File: src/rtl/fb_write_arbiter.sv
// Frame-buffer write-port controller: round-robin between the cam and gfx requesters,
// with an optional full-frame clear engine compiled in when FB_CLEAR_EN is defined.
//
// state | meaning
// IDLE  | arbitrate cam/gfx requesters onto the buffer write port
// CLEAR | write the latched colour to every pixel, one address per cycle
module fb_write_arbiter #(
   parameter int AW    = 15,
   parameter int DW    = 16,
   parameter int DEPTH = 19200
) (
   input  logic          clk,
   input  logic          reset_n,
   input  logic          cam_valid,
   output logic          cam_ready,
   input  logic [AW-1:0] cam_addr,
   input  logic [DW-1:0] cam_data,
   input  logic          gfx_valid,
   output logic          gfx_ready,
   input  logic [AW-1:0] gfx_addr,
   input  logic [DW-1:0] gfx_data,
   input  logic          clear_start,
   input  logic [DW-1:0] clear_color,
   output logic          clear_busy,
   output logic          clear_done,
   output logic          fb_we,
   output logic [AW-1:0] fb_wAddr,
   output logic [DW-1:0] fb_wData,
   output logic          oob_err
);

   localparam logic [AW-1:0] DEPTH_A = AW'(DEPTH);
   localparam logic [AW-1:0] LAST_A  = AW'(DEPTH - 1);
   localparam logic          GNT_CAM = 1'b0;
   localparam logic          GNT_GFX = 1'b1;

   logic          last_grant_q;
   logic          fb_we_q;
   logic [AW-1:0] fb_waddr_q;
   logic [DW-1:0] fb_wdata_q;
   logic          oob_err_q;

   logic          arb_en;
   logic          cam_win;
   logic          gfx_win;
   logic          xfer;
   logic [AW-1:0] xfer_addr;
   logic [DW-1:0] xfer_data;

   logic          fb_we_d;
   logic [AW-1:0] fb_waddr_d;
   logic [DW-1:0] fb_wdata_d;
   logic          oob_set;

`ifdef FB_CLEAR_EN
   typedef enum logic {ST_IDLE = 1'b0, ST_CLEAR = 1'b1} state_t;

   state_t        state_q;
   logic [AW-1:0] clr_cnt_q;
   logic [DW-1:0] clr_color_q;
   logic          clear_busy_q;
   logic          clear_done_q;

   // clear_start takes the port away from both requesters in the same cycle it arrives
   assign arb_en     = (state_q == ST_IDLE) & ~clear_start;
   assign clear_busy = clear_busy_q;
   assign clear_done = clear_done_q;

   always_ff @(posedge clk) begin
      if (!reset_n) begin
         state_q      <= ST_IDLE;
         clr_cnt_q    <= '0;
         clr_color_q  <= '0;
         clear_busy_q <= 1'b0;
         clear_done_q <= 1'b0;
      end else begin
         clear_done_q <= 1'b0;
         if (state_q == ST_IDLE) begin
            if (clear_start) begin
               state_q      <= ST_CLEAR;
               clr_cnt_q    <= '0;
               clr_color_q  <= clear_color;
               clear_busy_q <= 1'b1;
            end
         end else begin
            if (clr_cnt_q == LAST_A) begin
               state_q      <= ST_IDLE;
               clear_busy_q <= 1'b0;
               clear_done_q <= 1'b1;
            end else begin
               clr_cnt_q <= clr_cnt_q + AW'(1);
            end
         end
      end
   end
`else
   logic unused_clear;

   assign arb_en       = 1'b1;
   assign clear_busy   = 1'b0;
   assign clear_done   = 1'b0;
   assign unused_clear = ^{clear_start, clear_color};
`endif

   // On a tie the requester that did not win last time goes first
   assign cam_win   = cam_valid & (~gfx_valid | (last_grant_q == GNT_GFX));
   assign gfx_win   = gfx_valid & (~cam_valid | (last_grant_q == GNT_CAM));
   assign cam_ready = arb_en & cam_win;
   assign gfx_ready = arb_en & gfx_win;
   assign xfer      = cam_ready | gfx_ready;
   assign xfer_addr = cam_ready ? cam_addr : gfx_addr;
   assign xfer_data = cam_ready ? cam_data : gfx_data;

   always_comb begin
      fb_we_d    = xfer & (xfer_addr < DEPTH_A);
      oob_set    = xfer & (xfer_addr >= DEPTH_A);
      fb_waddr_d = xfer_addr;
      fb_wdata_d = xfer_data;
`ifdef FB_CLEAR_EN
      if (state_q == ST_CLEAR) begin
         fb_we_d    = 1'b1;
         fb_waddr_d = clr_cnt_q;
         fb_wdata_d = clr_color_q;
      end
`endif
   end

   always_ff @(posedge clk) begin
      if (!reset_n) begin
         last_grant_q <= GNT_GFX;
         fb_we_q      <= 1'b0;
         fb_waddr_q   <= '0;
         fb_wdata_q   <= '0;
         oob_err_q    <= 1'b0;
      end else begin
         fb_we_q <= fb_we_d;
         if (fb_we_d) begin
            fb_waddr_q <= fb_waddr_d;
            fb_wdata_q <= fb_wdata_d;
         end
         if (xfer) begin
            last_grant_q <= gfx_ready;
         end
         if (oob_set) begin
            oob_err_q <= 1'b1;
         end
      end
   end

   assign fb_we    = fb_we_q;
   assign fb_wAddr = fb_waddr_q;
   assign fb_wData = fb_wdata_q;
   assign oob_err  = oob_err_q;

endmodule

File: config.mk
export PLATFORM = ihp-sg13g2
export DESIGN_NAME = fb_write_arbiter
export DESIGN_NICKNAME = d
export VERILOG_FILES = /design/src/rtl/fb_write_arbiter.sv
export SDC_FILE = /design/constraint.sdc
export NUM_CORES = 1
export LEC_CHECK = 0
export BUFFER_PORTS_ARGS = -buffer_cell sg13g2_buf_2
export CAP_MARGIN = 5
export CORE_MARGIN = 20
export CORE_UTILIZATION = 32
export DETAILED_ROUTE_END_ITERATION = 16
export SLEW_MARGIN = 20
export SYNTH_ARGS = -nofsm -noshare
export SYNTH_HDL_FRONTEND = slang
export SYNTH_SLANG_ARGS = --single-unit
File: constraint.sdc
create_clock -name clk -period 1 [get_ports clk]
set_input_delay 0.05 -clock clk [delete_from_list [all_inputs] [get_ports clk]]
set_output_delay 0.05 -clock clk [all_outputs]
set_load 0.005 [all_outputs]
==> reports/metrics.yaml, run 1 <==
status: "complete, but fails checks"
violations: "setup timing"
p_leak_nw: 374.6
drc: 0
dr.pass1.iters: 4
clock_latency_ns: 0.23
maxCapViolations: 0
hold_class: "input pin to flip-flop"
port_buffers: 100
grt_pass1_wl_mm: 14.62
antenna-diode-count: 0
die_h_um: 147.0
hpwl_mm: 8.008
synth-seq-cells: 34
setup_viol: 33
fmaxAchievable_mhz: 934.1
viasPerCell: 5.156
hold_start: "cam_valid"
max_slew_margin: 0.9381
crit_fanout: 8
cp-startpoint: "last_grant_q"
worstSetupPathType: "flip-flop to flip-flop"
fin_skew_ns: 0.004916
period_share: 1.071
worst_ir_drop_vdd_uv: 6928
drv_fanout: 0
place_area_sq_um: 5051
worst_pin_slew_ns: 0.1551
cts_tree: "built"
globalplace.congestion: 0.5624
cts_buffers: 9
root_buffer: "buf_4"
cp-end-kind: "flip-flop"
fillCellCount: 677
core_sq_um: 10880
netlist_area_sq_um: 3665
vias: 2047
drive_above_1_share: 0.3476
syn2layout_area_growth_pct: 44.60
nets: 476
routedWlPerCell_um: 24.07
yosys-top-cells-area: "dfrbpq_1, mux2_1, nand4_1"
postRouteAntennaNets: 0
rows: 27
synthDominantCellAreaShare: 0.4545
start_util: 0.3370
r2r_start: "last_grant_q"
cp.arrival_ns: 1.16
taps: 0
grt_pass1_vias: 2189
die_width_um: 147.0
antenna_found_initial: 0
pin_count: 120
clkSlewWorstSetupHoldPaths_ns: 0.04
drtIter0Drc: 100
yosysTopAreaCell: "dfrbpq_1"
layout_common_cells: "buf_2, buf_1, dfrbpq_1, tiehi, mux2_1"
multi_input_area_sq_um: 1651
worstPathRequired_ns: 1.09
yosysWarningCount: 1
dieArea_sq_um: 21610
htreeDepth: 3
p_per_area_nw_per_um2: 634.4
routed_wl_mm: 9.556
rsz0062_at_grt: "yes"
synth-seq-area-share: 0.4545
slew_viol_final: 0
layout_min_cycle_time_ns: 1.071
holdBufCountCts: 0
final_cells: 397
final_common_cell: "buf_2"
placedCellCount: 381
start_kind: "flip-flop"
synth_area_per_cell_sq_um: 17.54
regArea_sq_um: 1666
syn-instance-count: 209
final_area_sq_um: 5300
clock_path_buffers: 2
finalHoldViolations: 0
grt-ovfl-total: 0
track_usage: 0.06170
fin_ws_ns: -0.07053
cts.sinks: 34
tns_ns: -1.833
synth_cell_types: 23
grt_max_degree: 9
-- cells in the mapped netlist, drive strengths merged --
library cell  instances
nand2b                2
mux2                 33
a22oi                 2
nand3b                1
a21o                  2
tiehi                 1
inv                   3
tielo                 1
nor2b                 1
and2                  5
o21ai                30
or2                   3
nand4                30
nand2                30
nand3                 1
buf                  24
a21oi                 5
nor3                  1
dfrbpq               34
-- layout make-up --
| class | count | share of cell area |
|---|---|---|
| Clock inverter | 6 | 0.006162 |
| Timing Repair Buffer | 163 | 0.2910 |
| Tie cell | 36 | 0.04930 |
| Sequential cell | 34 | 0.3143 |
| Inverter | 3 | 0.003081 |
| Multi-Input combinational cell | 146 | 0.3115 |
| Clock buffer | 9 | 0.02465 |
-- routing by layer --
layer | share of wire | routed length, um | GRT usage
Metal4 | 0.012 | 115 | 0
Metal3 | 0.45 | 4290 | 0.09987
Metal2 | 0.54 | 5149 | 0.1532
Metal5 | 0 | 0 | 0
-- flip-flops by register name, indices dropped and copies added (netlist names) --
signal,count
fb_wData,16
fb_we,1
fb_wAddr,15
oob_err,1
last_grant_q,1
-- worst paths after layout --
path,cells after the start,slack (ns),end
worst max-delay path,6,-0.07,fb_wData[6]
worst min-delay path,3,0.08,last_grant_q
worst max register to register,6,-0.07,fb_wData[6]
worst min register to register,2,0.30,fb_wData[1]
-- stage by stage --
stage / total power, mW / setup WS (ns) / util / hold WS, ns
floorplan: 2.386 / -0.05389 / - / 0.1515
global placement: 2.653 / -0.08452 / 0.4645 / 0.2758
detailed placement: 2.662 / -0.1381 / 0.4645 / 0.2807
CTS: 3.370 / -0.08519 / 0.4828 / 0.07668
global route: 3.503 / -0.1602 / 0.4873 / 0.07370
finish: 3.362 / -0.07053 / 0.4873 / 0.08388
-- power by group --
group	internal [mW]	switching, mW	total (mW)
clock network	0.348	0.346	0.694
logic	0.365	0.286	0.651
registers	1.98	0.0349	2.02
-- cells by family after synthesis --
family,Yosys count,synth area share
AND/OR/NAND/NOR,74,0.1842
buffers and inverters,27,0.09406
multiplexers,33,0.1639
flip-flops,34,0.4545
AO/OA/AOI/OAI,39,0.09949
other,2,0.003960
-- worst max-delay path, cell delays in order, from the launching register on --
cell and delay (ns):
dfrbpq_1 0.18, nand2b_1 0.08, and2_2 0.13, mux2_2 0.20, and2_2 0.15, buf_8 0.11
o21ai_1 0.09
-- repair_timing --
item                                    CTS  global route
setup buffers                             0             1
resized for setup                         9             8
pin swaps                                 2             2
endpoints found under the setup margin   34            34
(Power assumes the default switching activity.)
==> run 2: changes to the inputs <==
- SETUP_SLACK_MARGIN: not set -> 0.02
==> run 2 against run 1 <==
The run still ends with setup timing unresolved; clock skew shrank 0.0028 ns; final area increased by 3.6%; fmax about the same; count of clock-buffer cells in the layout stayed put; register-to-register slack about the same; cell count decreased by 1.3%; clock power barely moved; critical endpoint is now fb_wData[11]; largest cell class is now buffers; highest routed layer unchanged.
==> reports/metrics.yaml, run 2 (same netlist as run 1, synthesis figures left out) <==
status: "complete, but fails checks"  # unchanged
violations: "setup timing"  # unchanged
setup_viol: 32  # was 33
routed_wl_mm: 9.480  # was 9.556 mm
die_width_um: 147.0  # unchanged
fin_skew_ns: 0.002131  # was 0.004916 ns
maxCapViolations: 0  # unchanged
drc: 0  # unchanged
drtIter0Drc: 66  # was 100
p_leak_nw: 369.4  # was 374.6 nW
final_util: 0.5050  # was 0.4873
clock_latency_ns: 0.22  # was 0.23 ns
cp_num_buf_inv: 2  # was 1
drt-metal2-wl_mm: 5.160  # was 5.149 mm
worstPathCellList: "nand2b_1, and2_2, mux2_2, and2_2, buf_8, buf_8, o21ai_1"  # was nand2b_1, and2_2, mux2_2, and2_2, buf_8, o21ai_1
max_slew_margin: 0.9303  # was 0.9381
routedWlPerCell_um: 24.18  # was 24.07 um
nets: 471  # was 476
finalHoldViolations: 0  # unchanged
worst_ir_drop_vdd_uv: 5952  # was 6928 uV
start_kind: "flip-flop"  # unchanged
hold_class: "input pin to flip-flop"  # unchanged
viasPerCell: 5.082  # was 5.156
taps: 0  # unchanged
holdBufCountCts: 0  # unchanged
wl_metal3_mm: 4.224  # was 4.290 mm
cts_buffers: 9  # unchanged
cpPeakStageDelay_ns: 0.19  # was 0.20 ns
worstPathRequired_ns: 1.09  # about the same
rsz0062_at_grt: "yes"  # unchanged
vias: 1992  # was 2,047
dr.pass1.iters: 4  # unchanged
grt_max_degree: 9  # unchanged
slew_viol_final: 0  # unchanged
layout_min_cycle_time_ns: 1.071  # about the same
fmaxAchievable_mhz: 934.1  # about the same
cp_slowest_cell: "mux2_2"  # unchanged
drive_above_1_share: 0.3571  # was 0.3476
layout_common_cells: "buf_2, dfrbpq_1, tiehi"  # was buf_2, buf_1, dfrbpq_1, tiehi, mux2_1
cp.arrival_ns: 1.16  # about the same
syn2layout_area_growth_pct: 49.85  # was 44.60%
htreeDepth: 3  # unchanged
period_share: 1.071  # about the same
postRouteAntennaNets: 0  # unchanged
drv_fanout: 0  # unchanged
grt_pass1_vias: 2143  # was 2,189
cts_tree: "built"  # unchanged
fillCellCount: 667  # was 677
port_buffers: 100  # unchanged
rows: 27  # unchanged
largest_reg_flops: 16  # unchanged
cp-end-kind: "flip-flop"  # unchanged
final_common_cell: "buf_2"  # unchanged
crit_fanout: 4  # was 8
final_area_sq_um: 5492  # was 5300 sq um
antenna-diode-count: 0  # unchanged
start_util: 0.3370  # unchanged
fin_ws_ns: -0.07055  # was -0.07053 ns
p_per_area_nw_per_um2: 628.5  # was 634.4 nW/um^2
critPathTopFamily: "simple AND/OR/NAND/NOR gates"  # unchanged
die_h_um: 147.0  # unchanged
clkSlewWorstSetupHoldPaths_ns: 0.04  # about the same
pin_count: 120  # unchanged
globalplace.congestion: 0.5708  # was 0.5624
cts.sinks: 34  # unchanged
track_usage: 0.06138  # was 0.06170
grt_pass1_wl_mm: 14.50  # was 14.62 mm
grt-ovfl-total: 0  # unchanged
wl_metal4_um: 95  # was 115 um
core_sq_um: 10880  # unchanged
place_area_sq_um: 5135  # was 5051 sq um
worstSetupPathType: "flip-flop to flip-flop"  # unchanged
hpwl_mm: 7.966  # was 8.008 mm
clock_path_buffers: 2  # unchanged
worst_pin_slew_ns: 0.1747  # was 0.1551 ns
dieArea_sq_um: 21610  # unchanged
antenna_found_initial: 0  # unchanged
root_buffer: "buf_4"  # unchanged
[run 2: cell count changes in the layout (fill, tap and decap cells not counted)]
| cell | previous run | this run |
|---|---|---|
| a21oi_1 | 5 | 4 |
| a21oi_2 | 0 | 1 |
| buf_1 | 38 | 32 |
| buf_16 | 0 | 2 |
| buf_2 | 114 | 104 |
| buf_4 | 12 | 10 |
| buf_8 | 8 | 19 |
[run 2: area by class of cell]
cell class / count / area (sq um) / area share
Clock buffer: 9 / 130.6 / 0.02379
Clock inverter: 6 / 32.66 / 0.005946
Multi-Input combinational cell: 146 / 1657 / 0.3016
Inverter: 3 / 16.33 / 0.002973
Tie cell: 36 / 261.3 / 0.04757
Sequential cell: 34 / 1666 / 0.3033
Timing Repair Buffer: 158 / 1729 / 0.3148
[run 2: layer usage]
metal   vias to the layer above  GRT usage  part of all wire
Metal1                     1104          -                 -
Metal2                      867     0.1577              0.54
Metal3                       21    0.09532              0.45
Metal4                        0          0             0.010
Metal5                        -          0                 0
[run 2: through the flow]
| stage | power, mW | hold WS (ns) | std cells | setup slack [ns] | setup TNS, ns |
|---|---|---|---|---|---|
| floorplan | 2.386 | 0.1515 | 243 | -0.05382 | -1.605 |
| global placement | 2.692 | 0.2771 | 373 | -0.05709 | -0.9815 |
| detailed placement | 2.704 | 0.2816 | 373 | -0.07388 | -1.678 |
| CTS | 3.456 | 0.05500 | 390 | -0.07686 | -1.774 |
| global route | 3.622 | 0.07604 | 392 | -0.1395 | -3.715 |
| finish | 3.452 | 0.06462 | 392 | -0.07055 | -1.426 |
[run 2: report_power, final]
part	internal [mW]	switching, mW
combinational	0.444	0.294
clock	0.348	0.347
sequential	1.98	0.0359
[run 2: final timing paths]
check / start / end / slack [ns] / cells after the start
worst min register to register: fb_wAddr[14] / fb_wAddr[14] / 0.29 / 2
worst max-delay path: last_grant_q / fb_wData[11] / -0.07 / 7
worst max register to register: last_grant_q / fb_wData[11] / -0.07 / 7
worst min-delay path: cam_valid / last_grant_q / 0.06 / 3
[run 2: timing repair]
| action | in CTS | in global routing |
|---|---|---|
| pin swaps | 4 | 11 |
| gates resized for setup | 10 | 6 |
| endpoints found under the setup margin | 33 | 34 |
| setup buffers | 2 | 2 |
[run 2: tightest hold or removal path, cell delays in order]
cell and delay (ns):
buf_2 0.07, nand2b_1 0.07, nand3_1 0.07
